### config.mk
export PLATFORM = ihp-sg13g2
export DESIGN_NAME = mipi_tx_frame_sequencer
export DESIGN_NICKNAME = d
export VERILOG_FILES = /design/src/rtl/mipi_tx_frame_sequencer.sv
export SDC_FILE = /design/constraint.sdc
export NUM_CORES = 1
export LEC_CHECK = 0
export BUFFER_PORTS_ARGS = -buffer_cell sg13g2_buf_1
export CORE_MARGIN = 20
export CORE_UTILIZATION = 48
export DETAILED_ROUTE_END_ITERATION = 6
export GPL_TIMING_DRIVEN = 0
export PLACE_DENSITY = 0.71
export SYNTH_ARGS = -nofsm -noshare
export SYNTH_HDL_FRONTEND = slang
export SYNTH_SLANG_ARGS = --single-unit
### constraint.sdc
create_clock -name mipi_pclk -period 2.2 [get_ports mipi_pclk]
set_input_delay 0.22 -clock mipi_pclk [delete_from_list [all_inputs] [get_ports mipi_pclk]]
set_output_delay 0.22 -clock mipi_pclk [all_outputs]
set_load 0.01 [all_outputs]
### src/rtl/mipi_tx_frame_sequencer.sv
// Frame sequencer for a MIPI CSI-2 TX: walks VS/VGAP/HS/HGAP/ACT/HEND/VEND phases
// and streams 64-bit words from a first-word-fall-through FIFO onto the TX data path.
module mipi_tx_frame_sequencer #(
  parameter int unsigned H_WORDS   = 480,
  parameter int unsigned V_LINES   = 1080,
  parameter int unsigned HRES_PIX  = 1920,
  parameter logic [5:0]  DATA_TYPE = 6'h2B,
  parameter logic [1:0]  VC_ID     = 2'd0,
  parameter int unsigned VS_CYC    = 4,
  parameter int unsigned VGAP_CYC  = 16,
  parameter int unsigned HS_CYC    = 2,
  parameter int unsigned HGAP_CYC  = 8,
  parameter int unsigned HEND_CYC  = 8,
  parameter int unsigned VEND_CYC  = 16
) (
  input  logic        mipi_pclk,
  input  logic        i_rst,
  input  logic        i_enable,
  input  logic        fifo_empty,
  input  logic [63:0] fifo_data,
  output logic        fifo_rd,
  output logic        tx_vsync,
  output logic        tx_hsync,
  output logic        tx_valid,
  output logic [63:0] tx_data,
  output logic [5:0]  tx_type,
  output logic [15:0] tx_hres,
  output logic [1:0]  tx_vc,
  output logic        busy,
  output logic        frame_done,
  output logic        underflow
);

  localparam int unsigned CNT_W = 16;
  localparam int unsigned ST_W  = 3;

  localparam logic [ST_W-1:0] IDLE = 3'd0;
  localparam logic [ST_W-1:0] VS   = 3'd1;
  localparam logic [ST_W-1:0] VGAP = 3'd2;
  localparam logic [ST_W-1:0] HS   = 3'd3;
  localparam logic [ST_W-1:0] HGAP = 3'd4;
  localparam logic [ST_W-1:0] ACT  = 3'd5;
  localparam logic [ST_W-1:0] HEND = 3'd6;
  localparam logic [ST_W-1:0] VEND = 3'd7;

  localparam logic [CNT_W-1:0] VS_LAST   = CNT_W'(VS_CYC - 1);
  localparam logic [CNT_W-1:0] VGAP_LAST = CNT_W'(VGAP_CYC - 1);
  localparam logic [CNT_W-1:0] HS_LAST   = CNT_W'(HS_CYC - 1);
  localparam logic [CNT_W-1:0] HGAP_LAST = CNT_W'(HGAP_CYC - 1);
  localparam logic [CNT_W-1:0] HEND_LAST = CNT_W'(HEND_CYC - 1);
  localparam logic [CNT_W-1:0] VEND_LAST = CNT_W'(VEND_CYC - 1);
  localparam logic [CNT_W-1:0] WORD_LAST = CNT_W'(H_WORDS - 1);
  localparam logic [CNT_W-1:0] LINE_LAST = CNT_W'(V_LINES - 1);

  logic [ST_W-1:0]  state_q, state_d;
  logic [CNT_W-1:0] phase_q, phase_d;
  logic [CNT_W-1:0] word_q, word_d;
  logic [CNT_W-1:0] line_q, line_d;
  logic             underflow_q, underflow_d;
  logic             tx_vsync_q, tx_hsync_q, busy_q, frame_done_q;
  logic             tx_valid_q;
  logic [63:0]      tx_data_q;

  logic             fifo_rd_c;
  logic             timed_c;
  logic [CNT_W-1:0] phase_last_c;
  logic             phase_end_c;

  assign fifo_rd_c = (state_q == ACT) & ~fifo_empty & ~i_rst;

  // Length of the current fixed-duration phase; ACT and IDLE are not timed.
  always_comb begin
    timed_c      = 1'b1;
    phase_last_c = '0;
    case (state_q)
      VS:      phase_last_c = VS_LAST;
      VGAP:    phase_last_c = VGAP_LAST;
      HS:      phase_last_c = HS_LAST;
      HGAP:    phase_last_c = HGAP_LAST;
      HEND:    phase_last_c = HEND_LAST;
      VEND:    phase_last_c = VEND_LAST;
      default: timed_c = 1'b0;
    endcase
  end

  assign phase_end_c = timed_c && (phase_q == phase_last_c);

  // Next-state and counter update.
  always_comb begin
    state_d     = state_q;
    phase_d     = phase_q;
    word_d      = word_q;
    line_d      = line_q;
    underflow_d = underflow_q;

    if (timed_c) begin
      phase_d = phase_end_c ? '0 : phase_q + CNT_W'(1);
    end

    case (state_q)
      IDLE: if (i_enable) state_d = VS;
      VS:   if (phase_end_c) state_d = VGAP;
      VGAP: if (phase_end_c) state_d = HS;
      HS:   if (phase_end_c) state_d = HGAP;
      HGAP: if (phase_end_c) state_d = ACT;
      ACT: begin
        if (fifo_rd_c) begin
          if (word_q == WORD_LAST) begin
            word_d  = '0;
            state_d = HEND;
          end else begin
            word_d = word_q + CNT_W'(1);
          end
        end else if (fifo_empty && (word_q != '0)) begin
          underflow_d = 1'b1;
        end
      end
      HEND: begin
        if (phase_end_c) begin
          if (line_q == LINE_LAST) begin
            line_d  = '0;
            state_d = VEND;
          end else begin
            line_d  = line_q + CNT_W'(1);
            state_d = HS;
          end
        end
      end
      VEND: if (phase_end_c) state_d = i_enable ? VS : IDLE;
      default: state_d = IDLE;
    endcase

    if ((state_d == VS) && (state_q != VS)) underflow_d = 1'b0;
  end

  // Outputs are registered from the next state so they track the state register exactly.
  always_ff @(posedge mipi_pclk) begin
    if (i_rst) begin
      state_q      <= IDLE;
      phase_q      <= '0;
      word_q       <= '0;
      line_q       <= '0;
      underflow_q  <= 1'b0;
      tx_vsync_q   <= 1'b0;
      tx_hsync_q   <= 1'b0;
      busy_q       <= 1'b0;
      frame_done_q <= 1'b0;
      tx_valid_q   <= 1'b0;
      tx_data_q    <= '0;
    end else begin
      state_q      <= state_d;
      phase_q      <= phase_d;
      word_q       <= word_d;
      line_q       <= line_d;
      underflow_q  <= underflow_d;
      tx_vsync_q   <= (state_d == VS);
      tx_hsync_q   <= (state_d == HS);
      busy_q       <= (state_d != IDLE);
      frame_done_q <= (state_d == VEND) && (phase_d == VEND_LAST);
      tx_valid_q   <= fifo_rd_c;
      if (fifo_rd_c) tx_data_q <= fifo_data;
    end
  end

  assign fifo_rd    = fifo_rd_c;
  assign tx_vsync   = tx_vsync_q;
  assign tx_hsync   = tx_hsync_q;
  assign busy       = busy_q;
  assign frame_done = frame_done_q;
  assign underflow  = underflow_q;
  assign tx_valid   = tx_valid_q;
  assign tx_data    = tx_data_q;
  assign tx_type    = DATA_TYPE;
  assign tx_hres    = 16'(HRES_PIX);
  assign tx_vc      = VC_ID;

endmodule

# After elaboration in Yosys (flattened, before gate mapping)
# Index checks and enable logic that the tools add are counted.
[totals]
regBits = 121
input_bits = 68
word_cells = 66
[classes]
n_addsub = 3
n_eq_ne = 15
n_mux = 18
n_bitwise = 5
n_reduce_logical = 14
[ops]
columns = ["operator", "n"]
rows = [
  ["$mux 16", 4],
  ["$add 16x1->16 const B", 3],
  ["$mux 3", 10],
  ["$pmux 3 s8", 1],
  ["$eq 16x11->1 const B", 1],
  ["$eq 16x16->1", 1],
  ["$eq 16x4->1 const B", 1],
  ["$eq 16x9->1 const B", 1],
  ["$pmux 4 s4", 1],
  ["$reduce_bool 16->1", 1],
  ["$eq 3x3->1 const B", 5],
  ["$eq 3x2->1 const B", 3],
  ["$eq 3x1->1 const B", 2],
  ["$reduce_or 2->1", 3],
  ["$reduce_or 6->1", 1],
  ["$logic_and 1x1->1", 4],
  ["$reduce_and 2->1", 2],
  ["$logic_not 3->1", 1],
  ["$ne 3x1->1 const B", 1],
  ["$not 1->1", 3],
  ["$reduce_and 3->1", 1],
  ["$reduce_bool 3->1", 1],
  ["$and 1x1->1", 2],
  ["$mux 1", 2],
]

# Logic depth before layout (Yosys ltp)
# Gate-level depths: netlist of run 1.
[logic_depth]
depth_word = 10
mapped_depth = 9
mapped_depth_nobuf = 7

# Least setup slack after synthesis of run 1
# Ideal clock, no wire load.
[synth_path]
path_kind = "register to register"
from = "register phase_q[14]"
to = "register line_q[11]"
arrival_ns = 1.485
setup_slack_ns = 0.596
stages_incl_launch_ff = 9
path_buffers = 1
path_cell_list = "dfrbpq_1 > or4_1 > or4_1 > or3_1 > buf_4 > nor4_2 > nand3_1 > or2_1 > mux2_1"
[synth_via]
elab_chain_cells = 3
[synth_lines]
columns = ["element", "line", "rtl"]
rows = [
  ["from (decl)", "56", "logic [CNT_W-1:0] phase_q, phase_d;"],
  ["from (signal assigned)", "152", "phase_q <= phase_d;"],
  ["$eq 16x16->1", "86", "assign phase_end_c = timed_c && (phase_q == phase_last_c);"],
  ["$logic_and 1x1->1", "86", ""],
  ["$reduce_and 2->1 (no line)", "n/a", ""],
  ["to (signal assigned)", "154", "line_q <= line_d;"],
  ["to (decl)", "58", "logic [CNT_W-1:0] line_q, line_d;"],
]
# No other way between the ends.
# A chain may end at the register's enable or synchronous reset.

# Worst setup path in the final report of run 1
[layout_path]
from = "register state_q[2]"
to = "output fifo_rd"
[layout_via]
elab_chain_cells = 3
[layout_lines]
columns = ["element", "line", "rtl"]
rows = [
  ["from (decl)", "55", "logic [ST_W-1:0] state_q, state_d;"],
  ["from (signal assigned)", "151", "state_q <= state_d;"],
  ["$eq 3x3->1", "69", "assign fifo_rd_c = (state_q == ACT) & ~fifo_empty & ~i_rst;"],
  ["$and 1x1->1 (2 in a row)", "69", ""],
  ["to (decl)", "21", "output logic fifo_rd,"],
]
# No other way between the ends.

==> impl_metrics.json, run 1 <==
{
  "dpl.cell_count": 948,
  "synth_area_leaders": "dfrbpq_1 (56%), nand2_1 (10%), o21ai_1 (5.9%)",
  "ys_warn_count": 1,
  "fp-row-count": 38,
  "hold_viol_final": 0,
  "syn_avg_cell_area_um2": 16.6,
  "cts_made_buffers": 49,
  "worst-path-max-fanout": 8,
  "cts.sinks": 121,
  "grt_use_total_pct": 8.58,
  "p_per_area_mw_per_mm2": 440,
  "post-route-util_pct": 69.2,
  "wl_metal2_um": 12200,
  "num_tap_cells": 0,
  "vdd_drop_max_uv": 3480,
  "wl_metal4_um": 696,
  "path_clk_slew_ns": 0.02,
  "ys_seq_elements": 121,
  "post-route-min-period_ns": 2.00,
  "ios": 163,
  "fin_cells": 1024,
  "dr_total_vias": 5092,
  "violations": "max-fanout violations",
  "rsz0062_at_grt": "no",
  "fillCellCount": 1014,
  "drc": 0,
  "grt_max_degree": 17,
  "worst_r2r_path_depth": 9,
  "drive_gt1_share_pct": 6.45,
  "drtIter0Drc": 223,
  "grt_pass1_vias": 5335,
  "setup_violations": 0,
  "floorplan.initialDensity_pct": 49.8,
  "worst_pin_slew_ns": 0.324,
  "globalRouteOverflowTotal": 0,
  "maxCapViolations": 0,
  "core_area_mm2": 0.0212,
  "cp.required_ns": 1.98,
  "critPathArrivalTime_ns": 1.78,
  "yosysTopAreaCell": "dfrbpq_1",
  "setup_tns_ns": 0,
  "synth_cell_types": 35,
  "final_common_cell": "buf_1",
  "routabilityCongestion": 0.596,
  "n_antenna_cell": 0,
  "fin_ws_ns": 0.196,
  "synth_area_mm2": 0.0106,
  "ant_nets": 0,
  "die-area_mm2": 0.0355,
  "via_per_inst": 4.97,
  "hp-class": "primary input to flip-flop",
  "final_nets": 1087,
  "cts_tree": "built",
  "most-common-layout-cells": "buf_1 (223), nand2_1 (153), tiehi (129), dfrbpq_1 (121), o21ai_1 (69)",
  "fp.dieW_um": 188,
  "synth_top_area_share_pct": 56.0,
  "grt_pass1_wl_um": 35000,
  "numPortBuffers": 137,
  "pre_cts_ws_ns": 0.307,
  "cp-end-kind": "output port",
  "areaGrowthSynthToFinish_pct": 39.0,
  "critPathLaunchType": "flip-flop",
  "hold_ws_ns": 0.0142,
  "fin_crit_sh_pct": 91.1,
  "htreeDepth": 5,
  "ys_seq_area_share_pct": 56.0,
  "drtPass1Iterations": 4,
  "wirelength_um": 22400,
  "syn-instance-count": 638,
  "post-dp-hpwl_um": 17100,
  "routedWlPerCell_um": 21.8,
  "cts_buffer_depth": 3,
  "crit_type": "flip-flop to output port",
  "status": "finished, violations left",
  "leakagePower_nw": 501,
  "clk_latency_ns": 0.36,
  "slew_violations": 0,
  "antenna_found_initial": 0,
  "drv_fanout": 1,
  "skew_ns": 0.00830,
  "root_buffer": "buf_8",
  "whs_path_depth": 3,
  "routed-wl-metal3_um": 9440,
  "top_layer": "Metal4",
  "cts_setup_buffers": 0,
  "die_y_um": 188,
  "max-slew-margin-rel_pct": 87.1,
  "max_freq_mhz": 499
}
sequential cells by signal (all words and copies together) (netlist names):
| name | count |
|---|---|
| busy | 1 |
| frame_done | 1 |
| underflow | 1 |
| state_q | 3 |
| tx_valid | 1 |
| phase_q | 16 |
| tx_hsync | 1 |
| line_q | 16 |
| word_q | 16 |
| tx_vsync | 1 |
| tx_data | 64 |
report_power, final:
group | internal [W] | total [W] | switching (W)
clock network | 0.00216 | 0.00299 | 0.000834
registers | 0.00305 | 0.00307 | 0.0000165
logic | 0.000160 | 0.000406 | 0.000246
Yosys cell counts:
library cell  count
a21o_1            5
a21oi_1          11
a21oi_2           1
a221oi_1          1
and2_1            2
and3_1            8
and4_1            3
buf_1            60
buf_2             2
buf_4             1
dfrbpq_1        121
inv_1            13
mux2_1            2
nand2_1         153
nand2b_1          2
nand3_1          17
nand3b_1          3
nand4_1           6
nor2_1           57
nor2_2            1
nor2b_1           5
nor3_1           18
nor3_2            1
nor4_1            7
nor4_2            4
o21ai_1          69
or2_1             5
or3_1             4
or3_2             2
or4_1             5
or4_2             1
tiehi             1
tielo             1
xnor2_1          21
xor2_1           25
cells by family after synthesis:
family | after synthesis | share of synthesized area (%)
flops | 121 | 56.0
other cells | 2 | 0.137
compound gates | 87 | 7.73
buf+inv | 76 | 5.09
xor+xnor | 46 | 6.31
simple gates | 304 | 24.4
mux | 2 | 0.343
per-stage QoR:
step | power (W) | area [µm²]
6_report | 0.00647 | 14700
5_1_grt | 0.00666 | 14700
4_1_cts | 0.00648 | 14700
3_5_place_dp | 0.00346 | 12800
3_3_place_gp | 0.00344 | 12600
2_1_floorplan | 0.00335 | 11600
critical path, stage by stage (launching register included):
cell and delay [ns]:
dfrbpq_1 0.18, buf_2 0.09, buf_2 0.13, nand3b_1 0.10
buf_2 0.12, nor2_1 0.07, buf_2 0.12, buf_1 0.11
buf_2 0.13, buf_1 0.12, buf_2 0.14, buf_1 0.12
cell type report:
type | instances | area, µm² | area share (%)
Buffer | 63 | 470 | 3.20
Clock inverter | 7 | 38.1 | 0.259
Inverter | 13 | 70.8 | 0.481
Multi-Input combinational cell | 439 | 4100 | 27.9
Clock buffer | 49 | 1500 | 10.2
Timing Repair Buffer | 187 | 1540 | 10.5
Tie cell | 145 | 1050 | 7.16
Sequential cell | 121 | 5930 | 40.3
worst paths after layout:
path	from	end	slack, ns
worst max-delay path	state_q[2]	fifo_rd	0.20
worst min-delay path	fifo_data[30]	tx_data[30]	0.01
worst max register to register	state_q[0]	busy	0.40
worst min register to register	tx_data[26]	tx_data[26]	0.29
timing repair:
action,CTS,global route
resized for setup,2,2
endpoints found under the hold margin,17,3
hold buffers,17,3
setup endpoints to repair,1,1
pin swaps,0,0
layer usage:
layer / vias to the layer above / GRT usage (%)
Metal4: 0 / 0.263
Metal5: - / 0
Metal1: 2799 / -
Metal3: 80 / 13.1
Metal2: 2213 / 22.0
Power figures use the tool's default switching activity.
==> run 2, diff against run 1 <==
- CORE_MARGIN: 20 -> not set
- SKIP_CTS_REPAIR_TIMING: not set -> 1
==> run 2 against run 1 <==
Compared with the run above:
- critical path depth stayed put
- critical endpoint unchanged
- cell count shrank 1.3%
- largest cell class unchanged
- the flow still finishes with violations (max-fanout violations)
- first-iteration DRC count is 11% higher
- routed wire length decreased by 0.65%
==> impl_metrics.json, run 2 (synthesis results as in run 1) <==
{
  "fillCellCount": 1040,
  "status": "finished, violations left",
  "drive_gt1_share_pct": 6.53,
  "cts_buffer_depth": 3,
  "grt_max_degree": 17,
  "core_area_mm2": 0.0212,
  "cp-startpoint": "state_q[2]",
  "place_area_mm2": 0.0128,
  "via_per_inst": 5.02,
  "worst-path-max-fanout": 8,
  "finish.instance_area_mm2": 0.0145,
  "clk_latency_ns": 0.36,
  "largest_register_ffs": 64,
  "post-route-util_pct": 68.3,
  "drv_fanout": 1,
  "die-area_mm2": 0.0337,
  "post-dp-hpwl_um": 17200,
  "cts_made_buffers": 49,
  "grt_use_total_pct": 8.87,
  "post-route-min-period_ns": 2.04,
  "hold_viol_final": 0,
  "skew_ns": 0.00707,
  "n_antenna_cell": 0,
  "final_common_cell": "buf_1",
  "dr_total_vias": 5080,
  "areaGrowthSynthToFinish_pct": 37.1,
  "drc": 0,
  "cp.required_ns": 1.98,
  "critPathArrivalTime_ns": 1.82,
  "path_clk_slew_ns": 0.02,
  "ios": 163,
  "rsz0062_at_grt": "no",
  "leakagePower_nw": 505,
  "critPathLaunchType": "flip-flop",
  "cts.sinks": 121,
  "num_tap_cells": 0,
  "fin_crit_sh_pct": 92.6,
  "hp-start": "fifo_data[37]",
  "routabilityCongestion": 0.562,
  "violations": "max-fanout violations",
  "fp-row-count": 38,
  "max-slew-margin-rel_pct": 86.1,
  "root_buffer": "buf_8",
  "vdd_drop_max_uv": 3760,
  "most-common-layout-cells": "buf_1 (223), nand2_1 (153), tiehi (129), dfrbpq_1 (121), o21ai_1 (69)",
  "ant_nets": 0,
  "antenna_found_initial": 0,
  "drtIter0Drc": 247,
  "fp.dieW_um": 183,
  "cts_tree": "built",
  "routedWlPerCell_um": 22.0,
  "grt_pass1_vias": 5182,
  "cp-end-kind": "output port",
  "htreeDepth": 5,
  "wirelength_um": 22200,
  "numPortBuffers": 137,
  "crit_type": "flip-flop to output port",
  "drtPass1Iterations": 4,
  "worst_pin_slew_ns": 0.348,
  "grt_pass1_wl_um": 34100,
  "die_y_um": 183,
  "final_nets": 1074,
  "setup_violations": 0,
  "p_per_area_mw_per_mm2": 445,
  "multi_input_area_mm2": 0.00410,
  "floorplan.initialDensity_pct": 49.8,
  "seqCellArea_mm2": 0.00593,
  "globalRouteOverflowTotal": 0,
  "r2r-start": "state_q[2]",
  "hp-class": "primary input to flip-flop",
  "max_freq_mhz": 491,
  "maxCapViolations": 0,
  "slew_violations": 0
}
[run 2: layer usage]
| layer | share of wire [%] | track usage, % | wire, µm | up-vias |
|---|---|---|---|---|
| Metal5 | 0 | 0 | 0 | - |
| Metal4 | 1.4 | 0 | 301 | 0 |
| Metal3 | 42 | 13.5 | 9340 | 67 |
| Metal2 | 57 | 23.0 | 12600 | 2242 |
| Metal1 | - | - | - | 2771 |
[run 2: metrics by stage]
step	setup WS (ns)	hold WS (ns)	cells	setup TNS [ns]	total power [W]
final	0.163	0.0118	1011	0	0.00646
after global routing	0.00214	0.00251	1011	0	0.00666
after CTS	-0.139	-0.00724	1004	-0.139	0.00647
after detailed placement	0.233	0.285	948	0	0.00346
after global placement	0.386	0.279	918	0	0.00344
after floorplan	0.596	0.297	781	0	0.00335
[run 2: final timing paths]
path | depth (start not counted) | slack, ns | endpoint
setup / recovery | 11 | 0.16 | fifo_rd
hold / removal | 3 | 0.01 | tx_data[37]
setup reg to reg | 11 | 0.29 | frame_done
hold reg to reg | 2 | 0.29 | tx_data[27]
[run 2: worst max-delay path, stage by stage, from the launching register on]
cell,delay [ns]
dfrbpq_1,0.19
buf_2,0.09
buf_2,0.12
nand3b_1,0.14
buf_2,0.14
nor2_1,0.07
buf_2,0.12
buf_1,0.11
buf_4,0.13
buf_1,0.11
buf_4,0.14
buf_1,0.10
[run 2: final cells by class]
cell class / count / area share (%)
Inverter: 13 / 0.488
Tie cell: 145 / 7.26
Clock inverter: 7 / 0.263
Sequential cell: 121 / 40.9
Clock buffer: 49 / 10.4
Multi-Input combinational cell: 439 / 28.3
Timing Repair Buffer: 174 / 9.26
Buffer: 63 / 3.24
[run 2: power breakdown]
| part | total, W | internal (W) | switching [W] |
|---|---|---|---|
| clock | 0.00300 | 0.00216 | 0.000840 |
| sequential | 0.00307 | 0.00305 | 0.0000177 |
| combinational | 0.000390 | 0.000148 | 0.000241 |
| total | 0.00646 | 0.00536 | 0.00110 |
==> run 3, diff against run 2 <==
- BUFFER_PORTS_ARGS: -buffer_cell sg13g2_buf_1 -> -buffer_cell sg13g2_buf_2
- CORE_UTILIZATION: 48 -> 50
- PLACE_DENSITY: 0.71 -> 0.74
==> run 3 against run 2 <==
Compared with the run above:
- the run still ends with max-fanout violations unresolved
- sequential share of layout area shrank 0.57 points
- core utilization grew 2.3 points
- clock skew grew 0.0016 ns
- die area shrank 3.2%
- clock-buffer cell count is the same
- clock power is essentially flat
- fmax grew 1.6%
- cell count shrank 0.20%
==> impl_metrics.json, run 3 (synthesis results as in run 1) <==
{
  "status": "finished, violations left",
  "violations": "max-fanout violations",
  "wirelength_um": 21700,
  "switching_share_pct": 16.9,
  "use_metal3_pct": 12.7,
  "slew_violations": 0,
  "die_y_um": 180,
  "fin_cells": 1009,
  "comb_power_share_pct": 6.3,
  "crit_top_cell": "buf_2",
  "clk_latency_ns": 0.36,
  "path_cells": "buf_2, buf_2, nand3b_1, buf_2, nor2_1, buf_2, buf_1, buf_2, buf_1, buf_2, buf_2",
  "ant_nets": 0,
  "wl_metal2_um": 12800,
  "root_buffer": "buf_8",
  "most-common-layout-cells": "nand2_1 (153), buf_2 (143), tiehi (129), dfrbpq_1 (121), buf_1 (86)",
  "dpl.cell_count": 948,
  "cp.depth": 11,
  "drtPass1Iterations": 4,
  "core_area_mm2": 0.0208,
  "dr_total_vias": 4916,
  "drc": 0,
  "post-dp-hpwl_um": 16800,
  "r2r_setup_slack_ns": 0.34,
  "pre_cts_ws_ns": 0.289,
  "critPathArrivalTime_ns": 1.78,
  "cts_made_buffers": 49,
  "switching_power_w": 0.00109,
  "internal_power_w": 0.00537,
  "wl_metal4_um": 223,
  "fillCellCount": 1006,
  "numPortBuffers": 137,
  "final_common_cell": "nand2_1",
  "antenna_found_initial": 0,
  "globalRouteOverflowTotal": 0,
  "grt_max_degree": 17,
  "max_freq_mhz": 499,
  "final_nets": 1072,
  "ios": 163,
  "total_power_w": 0.00647,
  "drive_gt1_share_pct": 20.1,
  "r2r-start": "state_q[2]",
  "cts_buffer_depth": 3,
  "hold_viol_final": 0,
  "globalRoute.busiestLayer": "Metal2",
  "grt_use_total_pct": 8.88,
  "maxCapViolations": 0,
  "path_delay_family": "buffers and inverters",
  "crit_type": "flip-flop to output port",
  "p_per_area_mw_per_mm2": 440,
  "die-area_mm2": 0.0326,
  "skew_ns": 0.00867,
  "grt_pass1_wl_um": 33600,
  "setup_tns_ns": 0,
  "cts_tree": "built",
  "p_seq_share_pct": 47.4,
  "drtIter0Drc": 203,
  "via_per_inst": 4.87,
  "fin_ws_ns": 0.195,
  "max-slew-margin-rel_pct": 86.3,
  "fin_crit_sh_pct": 91.1,
  "grt_pass1_vias": 5106,
  "worst-path-max-fanout": 8,
  "leakagePower_nw": 472,
  "worst_pin_slew_ns": 0.342,
  "path_clk_slew_ns": 0.02,
  "vdd_drop_max_uv": 6780,
  "floorplan.initialDensity_pct": 50.8,
  "areaGrowthSynthToFinish_pct": 39.0,
  "worst_r2r_path_depth": 11,
  "rsz0062_at_grt": "no",
  "post-route-min-period_ns": 2.00,
  "max_stage_delay_ns": 0.18,
  "routed-wl-metal3_um": 8680,
  "critPathLaunchType": "flip-flop",
  "htreeDepth": 5,
  "routabilityCongestion": 0.558,
  "setup_violations": 0,
  "drv_fanout": 1,
  "r2r_end": "frame_done",
  "worst_path_max_delay_cell": "dfrbpq_1",
  "largest_register_ffs": 64,
  "fp-row-count": 38,
  "cp-startpoint": "state_q[2]",
  "grtUsagemetal2_pct": 24.2,
  "cp.required_ns": 1.98,
  "post-route-util_pct": 70.6,
  "n_antenna_cell": 0,
  "grt_use_metal4_pct": 0,
  "cts.sinks": 121,
  "cp.buffers_inverters": 9,
  "hp-class": "primary input to flip-flop",
  "routedWlPerCell_um": 21.5,
  "num_tap_cells": 0,
  "crit_end": "fifo_rd",
  "cp-end-kind": "output port",
  "p_clk_share_pct": 46.3,
  "fp.dieW_um": 180
}
run 3: cell count changes in the layout (fill, tap and decap cells not counted):
| cell | previous run | this run |
|---|---|---|
| buf_4 | 3 | 1 |
| buf_1 | 223 | 86 |
| dlygate4sd3_1 | 7 | 5 |
| buf_2 | 4 | 143 |
run 3: worst min-delay path: stages:
cell	delay [ns]
buf_2	0.06
nand2_1	0.03
o21ai_1	0.03
run 3: final cells by class:
type	instances	area [µm²]	share of cell area, %
clock buffers	49	1500	10.2
flip-flops and latches	121	5930	40.3
clock inverters	7	38.1	0.259
tie cells	145	1050	7.15
multi-input cells	439	4100	27.9
plain buffers	63	470	3.19
inverters	13	70.8	0.481
repair buffers	172	1550	10.5
run 3: power groups by stage:
stage	combinational (W)	clock, W	sequential (W)
after floorplan	0.000257	0	0.00309
after global placement	0.000370	0	0.00309
after detailed placement	0.000387	0	0.00309
after CTS	0.000393	0.00302	0.00307
after global routing	0.000451	0.00313	0.00307
final	0.000408	0.00299	0.00307
run 3: metrics by stage:
| stage | hold WS [ns] | instance area, µm² |
|---|---|---|
| floorplan | 0.297 | 11600 |
| global placement | 0.281 | 12900 |
| finish | 0.0157 | 14700 |
| detailed placement | 0.284 | 13100 |
| CTS | 0.00280 | 14600 |
| global route | 0.0000991 | 14700 |
run 3: worst min path at each step:
stage	start	to	slack (ns)	depth (start not counted)
after global placement	tx_data[62]	tx_data[62]	0.28	2
after detailed placement	tx_data[2]	tx_data[2]	0.28	2
after CTS	fifo_data[46]	tx_data[46]	0.003	3
final	fifo_data[6]	tx_data[6]	0.02	3
after global routing	fifo_data[62]	tx_data[62]	0.0001	3
after floorplan	tx_data[0]	tx_data[0]	0.30	2
run 3: per-layer routing:
metal,part of all wire [%],vias to the layer above
Metal1,-,2771
Metal2,59,2099
Metal4,1.0,0
Metal5,0,-
Metal3,40,46
